$ cat src/rtl/exp_led_pwm_multi.sv
`default_nettype none
// ============================================================================
//  Module   : exp_led_pwm_multi
//  Purpose  : N-channel LED PWM engine driven by one shared prescaled ramp.
//             Each channel holds a brightness target and a current level.
//             The level either jumps to the target on a write or slews one
//             LSB per fade step toward it. The level can be passed through an
//             optional square-law (gamma) map. The result is captured into a
//             per-channel duty shadow at that channel's own period start, so
//             duty changes never cut a pulse short. Channel ramps can be
//             phase-staggered to spread the LED current peaks.
//
//  Ports    : clk       clock
//             rst_n     asynchronous active-low reset
//             ena       block enable (low: counters hold, writes ignored,
//                       outputs low)
//             wr_en     write strobe
//             wr_addr   channel index to write
//             wr_data   brightness target
//             fade_en   1 = level slews toward target, 0 = level jumps
//             gamma_en  1 = duty = level^2 >> WIDTH, 0 = duty = level
//             pwm_out   registered PWM outputs, one per channel
//             sync_out  one-cycle pulse after the base ramp wraps to 0
//             busy      high while any channel level differs from its target
//
//  Revision : 1.0  initial release
// ============================================================================
module exp_led_pwm_multi #(
    parameter int N            = 8,
    parameter int WIDTH        = 8,
    parameter int PRESCALE     = 1,
    parameter int FADE_DIV     = 4,
    parameter int PHASE_SPREAD = 1
) (
    input  logic                                 clk,
    input  logic                                 rst_n,
    input  logic                                 ena,
    input  logic                                 wr_en,
    input  logic [((N > 1) ? $clog2(N) : 1)-1:0] wr_addr,
    input  logic [WIDTH-1:0]                     wr_data,
    input  logic                                 fade_en,
    input  logic                                 gamma_en,
    output logic [N-1:0]                         pwm_out,
    output logic                                 sync_out,
    output logic                                 busy
);

    localparam int c_AW     = (N > 1) ? $clog2(N) : 1;
    localparam int c_PW     = (PRESCALE > 1) ? $clog2(PRESCALE) : 1;
    localparam int c_FW     = (FADE_DIV > 1) ? $clog2(FADE_DIV) : 1;
    localparam int c_STRIDE = (1 << WIDTH) / N;

    localparam logic [WIDTH-1:0] c_MAX       = '1;
    localparam logic [c_PW-1:0]  c_PRE_LAST  = c_PW'(PRESCALE - 1);
    localparam logic [c_FW-1:0]  c_FADE_LAST = c_FW'(FADE_DIV - 1);
    // One extra bit so wr_addr can be compared against N even when N is a
    // power of two.
    localparam logic [c_AW:0]    c_N_EXT     = (c_AW + 1)'(N);

    // ------------------------------------------------------------------
    // Shared timebase: prescaler, ramp, period sync, fade divider
    // ------------------------------------------------------------------
    logic [c_PW-1:0]  r_pre;
    logic [WIDTH-1:0] r_ramp;
    logic [c_FW-1:0]  r_fade;
    logic             r_sync;

    logic w_step;
    logic w_wrap;
    logic w_fade_step;
    logic w_wr_ok;

    assign w_step      = ena && (r_pre == c_PRE_LAST);
    assign w_wrap      = w_step && (r_ramp == c_MAX);
    assign w_fade_step = w_wrap && (r_fade == c_FADE_LAST) && fade_en;
    assign w_wr_ok     = wr_en && ena && ({1'b0, wr_addr} < c_N_EXT);

    always_ff @(posedge clk or negedge rst_n) begin
        if (!rst_n) begin
            r_pre <= '0;
        end else if (ena) begin
            r_pre <= w_step ? '0 : r_pre + c_PW'(1);
        end
    end

    always_ff @(posedge clk or negedge rst_n) begin
        if (!rst_n) begin
            r_ramp <= '0;
        end else if (w_step) begin
            r_ramp <= r_ramp + WIDTH'(1);
        end
    end

    // The divider advances on every wrap; fading itself is gated by fade_en
    // only at the step point, so toggling fade_en never disturbs the cadence.
    always_ff @(posedge clk or negedge rst_n) begin
        if (!rst_n) begin
            r_fade <= '0;
        end else if (w_wrap) begin
            r_fade <= (r_fade == c_FADE_LAST) ? '0 : r_fade + c_FW'(1);
        end
    end

    always_ff @(posedge clk or negedge rst_n) begin
        if (!rst_n) begin
            r_sync <= 1'b0;
        end else begin
            r_sync <= w_wrap;
        end
    end

    assign sync_out = r_sync;

    // ------------------------------------------------------------------
    // Per-channel target / level / duty shadow / output
    // ------------------------------------------------------------------
    logic [N-1:0] w_busy_vec;

    for (genvar i = 0; i < N; i++) begin : g_ch
        localparam logic [WIDTH-1:0] c_OFFSET =
            (PHASE_SPREAD != 0) ? WIDTH'(i * c_STRIDE) : '0;

        logic [WIDTH-1:0]   r_target;
        logic [WIDTH-1:0]   r_level;
        logic [WIDTH-1:0]   r_duty_sh;
        logic               r_pwm;
        logic [WIDTH-1:0]   w_phase;
        logic [2*WIDTH-1:0] w_lev_ext;
        logic [2*WIDTH-1:0] w_square;
        logic [WIDTH-1:0]   w_gamma;
        logic [WIDTH-1:0]   w_mapped;
        logic               w_sel;

        assign w_sel     = w_wr_ok && (wr_addr == c_AW'(i));
        // Wrap-around add gives this channel's private view of the ramp.
        assign w_phase   = r_ramp + c_OFFSET;
        assign w_lev_ext = {{WIDTH{1'b0}}, r_level};
        assign w_square  = w_lev_ext * w_lev_ext;
        assign w_gamma   = WIDTH'(w_square >> WIDTH);
        assign w_mapped  = gamma_en ? w_gamma : r_level;

        // A write outranks a simultaneous fade step: the target always
        // follows the write, and the level only moves when not fading.
        always_ff @(posedge clk or negedge rst_n) begin
            if (!rst_n) begin
                r_target <= '0;
                r_level  <= '0;
            end else if (w_sel) begin
                r_target <= wr_data;
                if (!fade_en) begin
                    r_level <= wr_data;
                end
            end else if (w_fade_step) begin
                if (r_level < r_target) begin
                    r_level <= r_level + WIDTH'(1);
                end else if (r_level > r_target) begin
                    r_level <= r_level - WIDTH'(1);
                end
            end
        end

        // The shadow is refreshed on the step that takes this channel's
        // phase from all-ones back to zero. The compare at that same edge
        // still uses the old duty, so the new value starts cleanly at
        // phase 0 of the next period.
        always_ff @(posedge clk or negedge rst_n) begin
            if (!rst_n) begin
                r_duty_sh <= '0;
                r_pwm     <= 1'b0;
            end else begin
                if (w_step && (w_phase == c_MAX)) begin
                    r_duty_sh <= w_mapped;
                end
                r_pwm <= ena && (w_phase < r_duty_sh);
            end
        end

        assign pwm_out[i]    = r_pwm;
        assign w_busy_vec[i] = (r_level != r_target);
    end : g_ch

    assign busy = |w_busy_vec;

endmodule : exp_led_pwm_multi
`default_nettype wire
$ cat config.mk
export PLATFORM = asap7
export DESIGN_NAME = exp_led_pwm_multi
export DESIGN_NICKNAME = d
export VERILOG_FILES = /design/src/rtl/exp_led_pwm_multi.sv
export SDC_FILE = /design/constraint.sdc
export NUM_CORES = 1
export LEC_CHECK = 0
export BUFFER_PORTS_ARGS = -buffer_cell BUFx2_ASAP7_75t_R
export CAP_MARGIN = 20
export CORE_ASPECT_RATIO = 1.25
export CORE_MARGIN = 1.2
export CORE_UTILIZATION = 59
export CORNER = TC
export DETAILED_ROUTE_END_ITERATION = 7
export HOLD_SLACK_MARGIN = 3.0
export PLACE_DENSITY = 0.81
export SYNTH_ARGS = -nofsm -noshare
export SYNTH_HDL_FRONTEND = slang
export SYNTH_SLANG_ARGS = --single-unit
$ cat constraint.sdc
# times in ps, capacitances in fF
create_clock -name clk -period 810 [get_ports clk]
set_clock_uncertainty 20 [all_clocks]
set_input_delay 40.5 -clock clk [delete_from_list [all_inputs] [get_ports clk]]
set_output_delay 40.5 -clock clk [all_outputs]
set_load 0.5 [all_outputs]
==> results of run 1 <==
[final cells by class]
| class | count | area share, % |
|---|---|---|
| Timing Repair Buffer | 103 | 2.467 |
| Sequential cell | 212 | 22.89 |
| Multi-Input combinational cell | 1937 | 64.96 |
| Clock buffer | 21 | 1.466 |
| Clock inverter | 1 | 0.02077 |
| Inverter | 311 | 3.921 |
| Tie cell | 212 | 2.642 |
| Tap cell | 196 | 1.628 |
[power groups by stage]
stage | clock network, mW | registers (mW) | logic [mW]
5_1_grt | 0.253 | 0.513 | 2.71
6_report | 0.243 | 0.507 | 2.60
2_1_floorplan | 0 | 0.465 | 2.43
3_5_place_dp | 0 | 0.512 | 2.59
4_1_cts | 0.244 | 0.505 | 2.59
3_3_place_gp | 0 | 0.509 | 2.54
[worst paths after layout]
check | startpoint | end | slack (ps) | depth (start not counted)
max | g_ch[0].r_level[5]$_DFFE_PN0P_ | g_ch[0].r_duty_sh[4]$_DFFE_PN0P_ | 37 | 17
min | wr_data[4] | g_ch[3].r_target[4]$_DFFE_PN0P_ | 11 | 3
max reg2reg | g_ch[0].r_level[5]$_DFFE_PN0P_ | g_ch[0].r_duty_sh[4]$_DFFE_PN0P_ | 37 | 17
min reg2reg | g_ch[0].r_duty_sh[4]$_DFFE_PN0P_ | g_ch[0].r_duty_sh[4]$_DFFE_PN0P_ | 38 | 1
max in group asynchronous | rst_n | g_ch[5].r_target[1]$_DFFE_PN0P_ | 677 | 5
min in group asynchronous | rst_n | g_ch[2].r_level[2]$_DFFE_PN0P_ | 14 | 5
[layer usage]
layer  track usage, %  vias up
M1                  -     8778
M2              26.12    13900
M3              27.72     1560
M4              1.431       86
M5              1.609        4
M6                  0        0
M7                  0        -
[cells by family (layout without fill, tap and decap cells)]
| kind of cell | count (synthesis) | count (layout) | synth area share, % |
|---|---|---|---|
| flip-flops | 212 | 212 | 23.86 |
| other | 1 | 212 | 0.01299 |
| buffers and inverters | 505 | 436 | 8.420 |
| adder cells (fa/ha/maj) | 262 | 262 | 12.85 |
| AND/OR/NAND/NOR | 706 | 706 | 18.84 |
| XOR/XNOR | 253 | 253 | 12.05 |
| AO/OA/AOI/OAI | 716 | 716 | 23.97 |
[metrics by stage]
stage	util (%)	std cells	instance area, µm²	total power, mW	worst slack (ps)
2_1_floorplan	-	2866	346.0	2.900	21.59
3_3_place_gp	61.23	2957	344.7	3.051	57.04
3_5_place_dp	61.23	2957	344.7	3.098	45.11
4_1_cts	62.34	2992	351.0	3.344	41.13
5_1_grt	62.36	2993	351.0	3.477	7.439
6_report	62.36	2993	351.0	3.349	37.36
[placed cells by master, fill, tap and decap left out, types with 6 or more instances in the layout]
cell type / count
AND2x2_ASAP7_75t_R: 60
AND3x1_ASAP7_75t_R: 61
AND4x1_ASAP7_75t_R: 20
AND5x1_ASAP7_75t_R: 11
AO211x2_ASAP7_75t_R: 6
AO21x1_ASAP7_75t_R: 239
AO221x1_ASAP7_75t_R: 11
AO22x1_ASAP7_75t_R: 34
AO31x2_ASAP7_75t_R: 6
AO32x1_ASAP7_75t_R: 8
AOI211x1_ASAP7_75t_R: 24
AOI21x1_ASAP7_75t_R: 89
AOI221x1_ASAP7_75t_R: 10
AOI22x1_ASAP7_75t_R: 14
BUFx16f_ASAP7_75t_R: 12
BUFx2_ASAP7_75t_R: 41
BUFx3_ASAP7_75t_R: 62
BUFx8_ASAP7_75t_R: 6
DFFASRHQNx1_ASAP7_75t_R: 212
FAx1_ASAP7_75t_R: 122
INVx1_ASAP7_75t_R: 304
MAJx2_ASAP7_75t_R: 140
NAND2x1_ASAP7_75t_R: 122
NOR2x1_ASAP7_75t_R: 175
OA211x2_ASAP7_75t_R: 107
OA21x2_ASAP7_75t_R: 98
OA22x2_ASAP7_75t_R: 9
OAI21x1_ASAP7_75t_R: 46
OR2x2_ASAP7_75t_R: 93
OR3x1_ASAP7_75t_R: 115
OR4x1_ASAP7_75t_R: 31
OR5x1_ASAP7_75t_R: 14
TIEHIx1_ASAP7_75t_R: 212
XNOR2x2_ASAP7_75t_R: 193
XOR2x2_ASAP7_75t_R: 60
[state kept, by name, summed over array words and instances (netlist names)]
signal          cells
g_ch.r_duty_sh     64
g_ch.r_level       64
g_ch.r_pwm          8
g_ch.r_target      64
r_fade              2
r_pre               1
r_ramp              8
sync_out            1
[worst min-delay path, stage by stage]
cell and delay [ps]:
BUFx2_ASAP7_75t_R 15, BUFx2_ASAP7_75t_R 41, AO21x1_ASAP7_75t_R 33
==> results.ini, run 1 <==
[job]
maxCapViolations = 0

[sta]
final_max_slew_viol_count = 0
finalHoldViolations = 0
final_period_minus_worst_setup_slack_ps = 772.6
unrepaired_setup_endpoints_after_global_routing = no
slew-limit-headroom_pct = 26.49
hold_ws_ps = 10.58
worst-slew-pin-transition_ps = 235.2
setup_violations_final = 0
layout_worst_path_cycle_share_pct = 95.39
fmaxAchievable_mhz = 1294
fin_tns_setup_ps = 0

[cts]
tritoncts.num_buffers = 14
post_cts_clock_slew_at_the_launch_and_capture_registers_of_the_worst_setup_and_hold_paths_ps = 18
cts.repair_timing.setup_buffer_count = 0
cts_hold_buf = 13
clk_latency_ps = 85
cts_sinks = 212
cts_htree_levels = 1
buffer_depth_of_the_longest_clock_path = 3
ctsRootBufferMaster = BUFx8_ASAP7_75t_R
cts_tree = done

[yosys]
synth.cell_area_um2 = 336.8
async_flop_share_pct = 100.0
synth_commonest_cells = INVx1_ASAP7_75t_R (305), AO21x1_ASAP7_75t_R (239), DFFASRHQNx1_ASAP7_75t_R (212), XNOR2x2_ASAP7_75t_R (193), BUFx2_ASAP7_75t_R (176)
yosysTopAreaCell = DFFASRHQNx1_ASAP7_75t_R
dominantRegCellSynth = DFFASRHQNx1_ASAP7_75t_R
synth_sequential_area_ratio_pct = 23.86
post_synth_inst_count = 2655
synth.most_common_cell = INVx1_ASAP7_75t_R
netlist.area_leader.share_pct = 23.86
synth.top_cells.by_area = DFFASRHQNx1_ASAP7_75t_R (24%), XNOR2x2_ASAP7_75t_R (9.2%), FAx1_ASAP7_75t_R (7.4%)
yosys.cell_types.count = 47
syn_area_per_cell_um2 = 0.1269
yosys_warnings = 1
synth.ff_latch_count = 212

[final_layout]
final_stage_net_count = 2930
fraction_of_final_layout_cells_with_drive_strength_greater_than_1_pct = 32.79
multi_input_area_um2 = 228.0
antenna_cells = 0
fillCellCount = 2780
seqCellArea_um2 = 80.37
syn_to_final_growth_pct = 4.225

[critical_path]
critPathLaunchType = flop
timing.critical_path.mode_cell = FAx1_ASAP7_75t_R
worst-setup-path-type = flop to flop
worst-path-max-fanout = 5
cpPeakStageDelay_ps = 109
crit_path_cell_trace = NOR2x1, INVx1, FAx1, FAx1, INVx1, FAx1, INVx1, FAx1, OA211x2, AO21x1, OR3x1, AO221x1, AND2x2, FAx1, NAND2x1, OA211x2, AOI21x1
timing.critical_path.max_delay_family = adder cells
crit_path_top_delay_cell = FAx1_ASAP7_75t_R
critical_path.endpoint_type = flop
crit_buf_inv = 3
cp.required_ps = 849
arrival_time_of_data_at_the_critical_path_endpoint_ps = 812

[placed_design]
place_congestion = 0.5862
placement.io_buffers = 26
hpwl_dp_um = 5198

[floorplanning]
die_h_um = 29.11
core_region_area_um2 = 563.0
die_width_um = 23.77
io_pins = 27
starting_utilization_of_the_core_area_pct = 59.83
placementRows = 98
floorplan.die_area_um2 = 692.0

[power]
power.density_cell_area_nw_per_um2 = 9539
internal-power_mw = 1.829
vdd_drop_max_mv = 6.946
total_leakage_power_nw = 278.7
share_comb_of_total_power_pct = 77.6
power.switching_fraction_pct = 45.37
power.net_switching_mw = 1.519
power_frac_seq_pct = 15.1
clock_power_share_pct = 7.3

[drt]
route.detailed.wl_per_inst_um = 2.323
top_layer_used = M6
wl_m3_um = 3927
drt-initial-drc-count = 558
drtPass1Iterations = 4
route.final.wire_length_um = 6952
detail_route.drc_violations = 0
m4_length_um = 731
via_per_inst = 8.128
m2Wirelength_um = 2165
drt.antenna.violating_nets = 0
routed-via-count = 24330

[global_routing]
globalRouteOverflowTotal = 0
pin_count_of_the_biggest_net_entering_global_routing = 127
via_count_of_the_first_global_routing_pass = 22310
first_pass_grt_wire_length_um = 11100
grtUsageTotal_pct = 11.85

[worst_hold_path]
worst_hold_path_type = input pin to flop

[status]
status = finished, final reports clean

(Power assumes the default switching activity.)
==> inputs of run 2 (changes only) <==
--- a/config.mk
+++ b/config.mk
@@ -9,11 +9,11 @@
 export CAP_MARGIN = 20
 export CORE_ASPECT_RATIO = 1.25
 export CORE_MARGIN = 1.2
-export CORE_UTILIZATION = 59
+export CORE_UTILIZATION = 60
 export CORNER = TC
 export DETAILED_ROUTE_END_ITERATION = 7
 export HOLD_SLACK_MARGIN = 3.0
-export PLACE_DENSITY = 0.81
+export PLACE_DENSITY = 0.79
 export SYNTH_ARGS = -nofsm -noshare
 export SYNTH_HDL_FRONTEND = slang
 export SYNTH_SLANG_ARGS = --single-unit
==> constraint.sdc (replaced) <==
# times in ps, capacitances in fF
create_clock -name clk -period 930 [get_ports clk]
set_clock_uncertainty 20 [all_clocks]
set_input_delay 46.5 -clock clk [delete_from_list [all_inputs] [get_ports clk]]
set_output_delay 46.5 -clock clk [all_outputs]
set_load 0.5 [all_outputs]
==> results.ini, run 2 (synthesis gave the netlist of run 1 again) <==
[critical_path]
worst-setup-path-type = flop to flop
arrival_time_of_data_at_the_critical_path_endpoint_ps = 875  ; +63 ps
cp.required_ps = 976  ; +127 ps
critPathLaunchType = flop
critical_path.endpoint_type = flop
worst-r2r-setup-slack_ps = 101  ; +63 ps
worst-path-max-fanout = 14  ; +9

[floorplanning]
starting_utilization_of_the_core_area_pct = 60.91  ; +1.1 points
die_width_um = 23.59  ; -0.75%
floorplan.die_area_um2 = 681.5  ; -1.5%
core_region_area_um2 = 553.0  ; -1.8%
io_pins = 27  ; unchanged
die_h_um = 28.89  ; -0.77%
placementRows = 97  ; -1.0%

[sta]
post-route-worst-setup-slack_ps = 100.6  ; +63.27 ps
unrepaired_setup_endpoints_after_global_routing = no
fmaxAchievable_mhz = 1206  ; -6.8%
setup_violations_final = 0  ; unchanged
layout_worst_path_cycle_share_pct = 89.18  ; -6.2 points
worst-slew-pin-transition_ps = 210.0  ; -25.26 ps
final_period_minus_worst_setup_slack_ps = 829.4  ; +56.73 ps
slew-limit-headroom_pct = 34.39  ; +7.9 points
final_max_slew_viol_count = 0  ; unchanged
fin_tns_setup_ps = 0  ; unchanged
finalHoldViolations = 0  ; unchanged

[drt]
routed-via-count = 24040  ; -1.2%
route.detailed.wl_per_inst_um = 2.372  ; +2.1%
drt.antenna.violating_nets = 0  ; unchanged
via_per_inst = 8.134  ; about the same
detail_route.drc_violations = 0  ; unchanged
drtPass1Iterations = 4  ; unchanged
drt-initial-drc-count = 661  ; +18%
route.final.wire_length_um = 7010  ; +0.83%

[job]
maxCapViolations = 0  ; unchanged

[final_layout]
final_stage_net_count = 2892  ; -1.3%
syn_to_final_growth_pct = 3.259
final_cells = 2955  ; -1.3%
seqCellArea_um2 = 80.37  ; unchanged
layout_top_registers = g_ch.r_duty_sh x64, g_ch.r_level x64, g_ch.r_target x64
fraction_of_final_layout_cells_with_drive_strength_greater_than_1_pct = 31.91  ; -0.88 points
antenna_cells = 0  ; unchanged
multi_input_area_um2 = 228.0  ; unchanged
mostFrequentLayoutCells = INVx1_ASAP7_75t_R (304), AO21x1_ASAP7_75t_R (239), DFFASRHQNx1_ASAP7_75t_R (212), TIEHIx1_ASAP7_75t_R (212), XNOR2x2_ASAP7_75t_R (193)
fillCellCount = 2875  ; +3.4%
most_common_cell_after_layout_fill_and_taps_aside = INVx1_ASAP7_75t_R

[placed_design]
placed_cells_incl_taps = 2921  ; -1.2%
hpwl_dp_um = 5164  ; -0.65%
placement.setup.worst_slack_ps = 105.7  ; +60.62 ps
place_congestion = 0.6003  ; +2.4%
placement.io_buffers = 26  ; unchanged

[cts]
post_cts_clock_slew_at_the_launch_and_capture_registers_of_the_worst_setup_and_hold_paths_ps = 19  ; about the same
cts_htree_levels = 1  ; unchanged
cts.repair_timing.setup_buffer_count = 0  ; unchanged
cts_tree = done
buffer_depth_of_the_longest_clock_path = 3  ; unchanged
clk_latency_ps = 85  ; about the same
cts_hold_buf = 10  ; -3
ctsRootBufferMaster = BUFx8_ASAP7_75t_R
tritoncts.num_buffers = 14  ; unchanged
cts_sinks = 212  ; unchanged

[power]
vdd_drop_max_mv = 5.350  ; -23%
power.density_cell_area_nw_per_um2 = 8354  ; -12%
total_leakage_power_nw = 273.7  ; -1.8%

[status]
status = finished, final reports clean

[worst_hold_path]
worst_hold_path_type = input pin to flop

[global_routing]
via_count_of_the_first_global_routing_pass = 22060  ; -1.1%
first_pass_grt_wire_length_um = 11160  ; +0.59%
grtUsageTotal_pct = 12.19  ; +0.34 points
pin_count_of_the_biggest_net_entering_global_routing = 100  ; -21%
globalRouteOverflowTotal = 0  ; unchanged

[run 2: changes by cell type in the layout (fill, tap and decap cells not counted), sizes merged]
cell / previous run / this run
INV: 312 / 315
BUF: 124 / 85
[run 2: routing by layer]
layer / GRT usage (%) / wire (µm) / vias to the layer above
M7: 0 / 0 / -
M6: 0 / 0 / 0
M5: 1.773 / 134 / 0
M4: 1.334 / 730 / 83
M3: 28.33 / 3919 / 1448
M2: 27.23 / 2225 / 13800
M1: - / - / 8703
[run 2: report_power, final]
group          total, mW  internal (mW)  switching (mW)  leakage (nW)
clock              0.216          0.114           0.103          8.08
combinational       2.19           1.12            1.07           228
sequential         0.496          0.340           0.157          37.5
[run 2: metrics by stage]
step / hold WS, ps / cell area (µm²) / util (%) / power, mW
floorplan: 5.337 / 346.0 / - / 2.525
global placement: 37.23 / 341.6 / 61.78 / 2.643
detailed placement: 37.70 / 341.6 / 61.78 / 2.683
CTS: 5.001 / 347.8 / 62.89 / 2.904
global route: 5.499 / 347.8 / 62.89 / 3.018
finish: 1.462 / 347.8 / 62.89 / 2.905
[run 2: area by class of cell]
type / count / area share [%]
clock buffers: 20 / 1.438
clock inverters: 4 / 0.1006
inverters: 311 / 3.957
multi-input cells: 1937 / 65.57
flip-flops and latches: 212 / 23.11
well taps: 194 / 1.627
tie cells: 212 / 2.666
repair buffers: 65 / 1.534
[run 2: worst paths after layout]
check | from | end | depth (start not counted)
hold reg to reg | g_ch[7].r_duty_sh[7]$_DFFE_PN0P_ | g_ch[7].r_duty_sh[7]$_DFFE_PN0P_ | 1
hold / removal | wr_data[3] | g_ch[1].r_target[3]$_DFFE_PN0P_ | 2
setup reg to reg | g_ch[0].r_level[2]$_DFFE_PN0P_ | g_ch[0].r_duty_sh[4]$_DFFE_PN0P_ | 17
max in group asynchronous | rst_n | g_ch[1].r_target[7]$_DFFE_PN0P_ | 4
min in group asynchronous | rst_n | g_ch[3].r_level[4]$_DFFE_PN0P_ | 4
setup / recovery | g_ch[0].r_level[2]$_DFFE_PN0P_ | g_ch[0].r_duty_sh[4]$_DFFE_PN0P_ | 17
[run 2: worst max-delay path: stages (launching register included)]
cell and delay, ps:
DFFASRHQNx1_ASAP7_75t_R 109, NOR2x1_ASAP7_75t_R 45, INVx1_ASAP7_75t_R 23, FAx1_ASAP7_75t_R 59, FAx1_ASAP7_75t_R 54, INVx1_ASAP7_75t_R 21
FAx1_ASAP7_75t_R 43, INVx1_ASAP7_75t_R 20, FAx1_ASAP7_75t_R 113, OA211x2_ASAP7_75t_R 62, AO21x1_ASAP7_75t_R 23, OR3x1_ASAP7_75t_R 38
AO221x1_ASAP7_75t_R 38, AND2x2_ASAP7_75t_R 25, FAx1_ASAP7_75t_R 41, NAND2x1_ASAP7_75t_R 12, OA211x2_ASAP7_75t_R 44, AOI21x1_ASAP7_75t_R 14
==> inputs of run 3 (changes only) <==
--- a/config.mk
+++ b/config.mk
@@ -6,7 +6,6 @@
 export NUM_CORES = 1
 export LEC_CHECK = 0
 export BUFFER_PORTS_ARGS = -buffer_cell BUFx2_ASAP7_75t_R
-export CAP_MARGIN = 20
 export CORE_ASPECT_RATIO = 1.25
 export CORE_MARGIN = 1.2
 export CORE_UTILIZATION = 60
@@ -14,6 +13,7 @@
 export DETAILED_ROUTE_END_ITERATION = 7
 export HOLD_SLACK_MARGIN = 3.0
 export PLACE_DENSITY = 0.79
+export RECOVER_POWER = 25
 export SYNTH_ARGS = -nofsm -noshare
 export SYNTH_HDL_FRONTEND = slang
 export SYNTH_SLANG_ARGS = --single-unit
==> results.ini, run 3 (synthesis gave the netlist of run 1 again) <==
[sta]
setup_violations_final = 0  ; unchanged
fmaxAchievable_mhz = 1207  ; +0.13%
unrepaired_setup_endpoints_after_global_routing = no
final_period_minus_worst_setup_slack_ps = 828.3  ; -1.053 ps
slew-limit-headroom_pct = -44.35  ; -79 points
post-route-worst-setup-slack_ps = 101.7  ; +1.053 ps
fin_tns_setup_ps = 0  ; unchanged
finalHoldViolations = 0  ; unchanged
final_max_slew_viol_count = 100  ; +100
worst-slew-pin-transition_ps = 461.9  ; +252.0 ps
layout_worst_path_cycle_share_pct = 89.07  ; -0.11 points

[cts]
cts_sinks = 212  ; unchanged
cts.repair_timing.setup_buffer_count = 0  ; unchanged
ctsRootBufferMaster = BUFx8_ASAP7_75t_R
cts_tree = done
buffer_depth_of_the_longest_clock_path = 3  ; unchanged
cts_htree_levels = 1  ; unchanged
post_cts_clock_slew_at_the_launch_and_capture_registers_of_the_worst_setup_and_hold_paths_ps = 19  ; about the same
tritoncts.num_buffers = 14  ; unchanged
clk_latency_ps = 86  ; about the same

[drt]
detail_route.drc_violations = 0  ; unchanged
drt.antenna.violating_nets = 0  ; unchanged
drtPass1Iterations = 4  ; unchanged
routed-via-count = 24130  ; +0.37%
route.detailed.wl_per_inst_um = 2.374  ; about the same
drt-initial-drc-count = 681  ; +3.0%
via_per_inst = 8.165  ; +0.37%
route.final.wire_length_um = 7014  ; about the same

[floorplanning]
core_region_area_um2 = 553.0  ; unchanged
placementRows = 97  ; unchanged
floorplan.die_area_um2 = 681.5  ; unchanged
starting_utilization_of_the_core_area_pct = 60.91  ; unchanged
io_pins = 27  ; unchanged
die_width_um = 23.59  ; unchanged
die_h_um = 28.89  ; unchanged

[power]
power.net_switching_mw = 1.330  ; about the same
share_comb_of_total_power_pct = 75.5  ; about the same
internal-power_mw = 1.575  ; about the same
power.density_cell_area_nw_per_um2 = 8360  ; about the same
power_frac_seq_pct = 17.1  ; about the same
vdd_drop_max_mv = 5.348  ; about the same
power.switching_fraction_pct = 45.79  ; about the same
clock_power_share_pct = 7.5  ; about the same
total_leakage_power_nw = 273.4  ; -0.12%

[critical_path]
critPathLaunchType = flop
worst-setup-path-type = flop to flop
crit_path_top_delay_cell = FAx1_ASAP7_75t_R
arrival_time_of_data_at_the_critical_path_endpoint_ps = 874  ; about the same
cpPeakStageDelay_ps = 114  ; about the same
crit_buf_inv = 3  ; unchanged
worst-path-max-fanout = 14  ; unchanged
timing.critical_path.max_delay_family = adder cells
crit_path_cell_trace = NOR2x1, INVx1, FAx1, FAx1, INVx1, FAx1, INVx1, FAx1, OA211x2, AO21x1, OR3x1, AO221x1, AND2x2, FAx1, NAND2x1, OA211x2, AOI21x1
critical_path.endpoint_type = flop
cp.required_ps = 976  ; about the same
timing.critical_path.mode_cell = FAx1_ASAP7_75t_R

[placed_design]
hpwl_dp_um = 5164  ; unchanged
place_congestion = 0.6003  ; unchanged
placement.setup.worst_slack_ps = 105.7  ; unchanged
placement.io_buffers = 26  ; unchanged

[status]
failed_checks = slew limit
status = finished with violations

[global_routing]
grtUsageTotal_pct = 12.19  ; unchanged
first_pass_grt_wire_length_um = 11160  ; unchanged
globalRouteOverflowTotal = 0  ; unchanged
via_count_of_the_first_global_routing_pass = 22060  ; unchanged
pin_count_of_the_biggest_net_entering_global_routing = 100  ; unchanged

[final_layout]
layout_top_registers = g_ch.r_duty_sh x64, g_ch.r_level x64, g_ch.r_target x64
antenna_cells = 0  ; unchanged
syn_to_final_growth_pct = 3.203  ; about the same
most_common_cell_after_layout_fill_and_taps_aside = INVx1_ASAP7_75t_R
final_stage_net_count = 2892  ; unchanged
mostFrequentLayoutCells = INVx1_ASAP7_75t_R (304), AO21x1_ASAP7_75t_R (239), DFFASRHQNx1_ASAP7_75t_R (212), TIEHIx1_ASAP7_75t_R (212), XNOR2x2_ASAP7_75t_R (193)
fraction_of_final_layout_cells_with_drive_strength_greater_than_1_pct = 31.91  ; unchanged
fillCellCount = 2873  ; -0.070%

[worst_hold_path]
worst_hold_path_type = input pin to flop

[job]
maxCapViolations = 0  ; unchanged

[run 3: worst paths after layout]
kind                                             startpoint                               end  slack [ps]  cells past startpoint
hold reg to reg            g_ch[7].r_duty_sh[7]$_DFFE_PN0P_  g_ch[7].r_duty_sh[7]$_DFFE_PN0P_          37                      1
min in group asynchronous                             rst_n             r_fade[0]$_DFFE_PN0P_          46                      4
setup / recovery             g_ch[0].r_level[2]$_DFFE_PN0P_  g_ch[0].r_duty_sh[4]$_DFFE_PN0P_         102                     17
setup reg to reg             g_ch[0].r_level[2]$_DFFE_PN0P_  g_ch[0].r_duty_sh[4]$_DFFE_PN0P_         102                     17
max in group asynchronous                             rst_n             r_ramp[5]$_DFFE_PN0P_         686                      4
hold / removal                                   wr_data[3]   g_ch[1].r_target[3]$_DFFE_PN0P_           3                      2
[run 3: what timing repair did]
item,4_1_cts,5_1_grt
hold buffers,10,0
hold endpoints to repair,114,0
setup endpoints to repair,0,0
[run 3: area by class of cell]
class                           count  area [µm²]  share of cell area [%]
Clock buffer                       20       5.001                   1.439
Clock inverter                      4      0.3499                  0.1007
Inverter                          311       13.76                   3.960
Multi-Input combinational cell   1937       228.0                   65.61
Sequential cell                   212       80.37                   23.12
Tap cell                          194       5.657                   1.627
Tie cell                          212       9.273                   2.668
Timing Repair Buffer               65       5.147                   1.481
[run 3: power groups by stage]
stage | combinational [mW] | sequential (mW) | clock [mW]
global placement | 2.15 | 0.497 | 0
global route | 2.29 | 0.503 | 0.227
floorplan | 2.12 | 0.405 | 0
detailed placement | 2.18 | 0.499 | 0
CTS | 2.19 | 0.494 | 0.218
finish | 2.19 | 0.496 | 0.217
[run 3: worst reg2reg max path, delay by kind of cell (launching register included)]
kind                     cells  stage delay [ps]
AND/OR/NAND/NOR              4              123
buffers and inverters        3               64
flip-flops                   1              109
adder cells (fa/ha/maj)      5              311
AO/OA/AOI/OAI                5              182
[run 3: metrics by stage]
stage / hold slack [ps] / utilization (%) / power [mW] / std cells / cell area (µm²)
3_3_place_gp: 37.23 / 61.78 / 2.643 / 2921 / 341.6
2_1_floorplan: 5.337 / - / 2.525 / 2866 / 346.0
3_5_place_dp: 37.70 / 61.78 / 2.683 / 2921 / 341.6
5_1_grt: 5.499 / 62.86 / 3.018 / 2955 / 347.6
6_report: 2.778 / 62.86 / 2.906 / 2955 / 347.6
4_1_cts: 5.001 / 62.89 / 2.904 / 2955 / 347.8
[run 3: per-layer routing]
| metal | track usage, % | wire length (µm) | share of wire [%] |
|---|---|---|---|
| M3 | 28.33 | 3919 | 56 |
| M4 | 1.334 | 743 | 11 |
| M6 | 0 | 0 | 0 |
| M2 | 27.23 | 2204 | 31 |
| M7 | 0 | 0 | 0 |
| M5 | 1.773 | 146 | 2.1 |
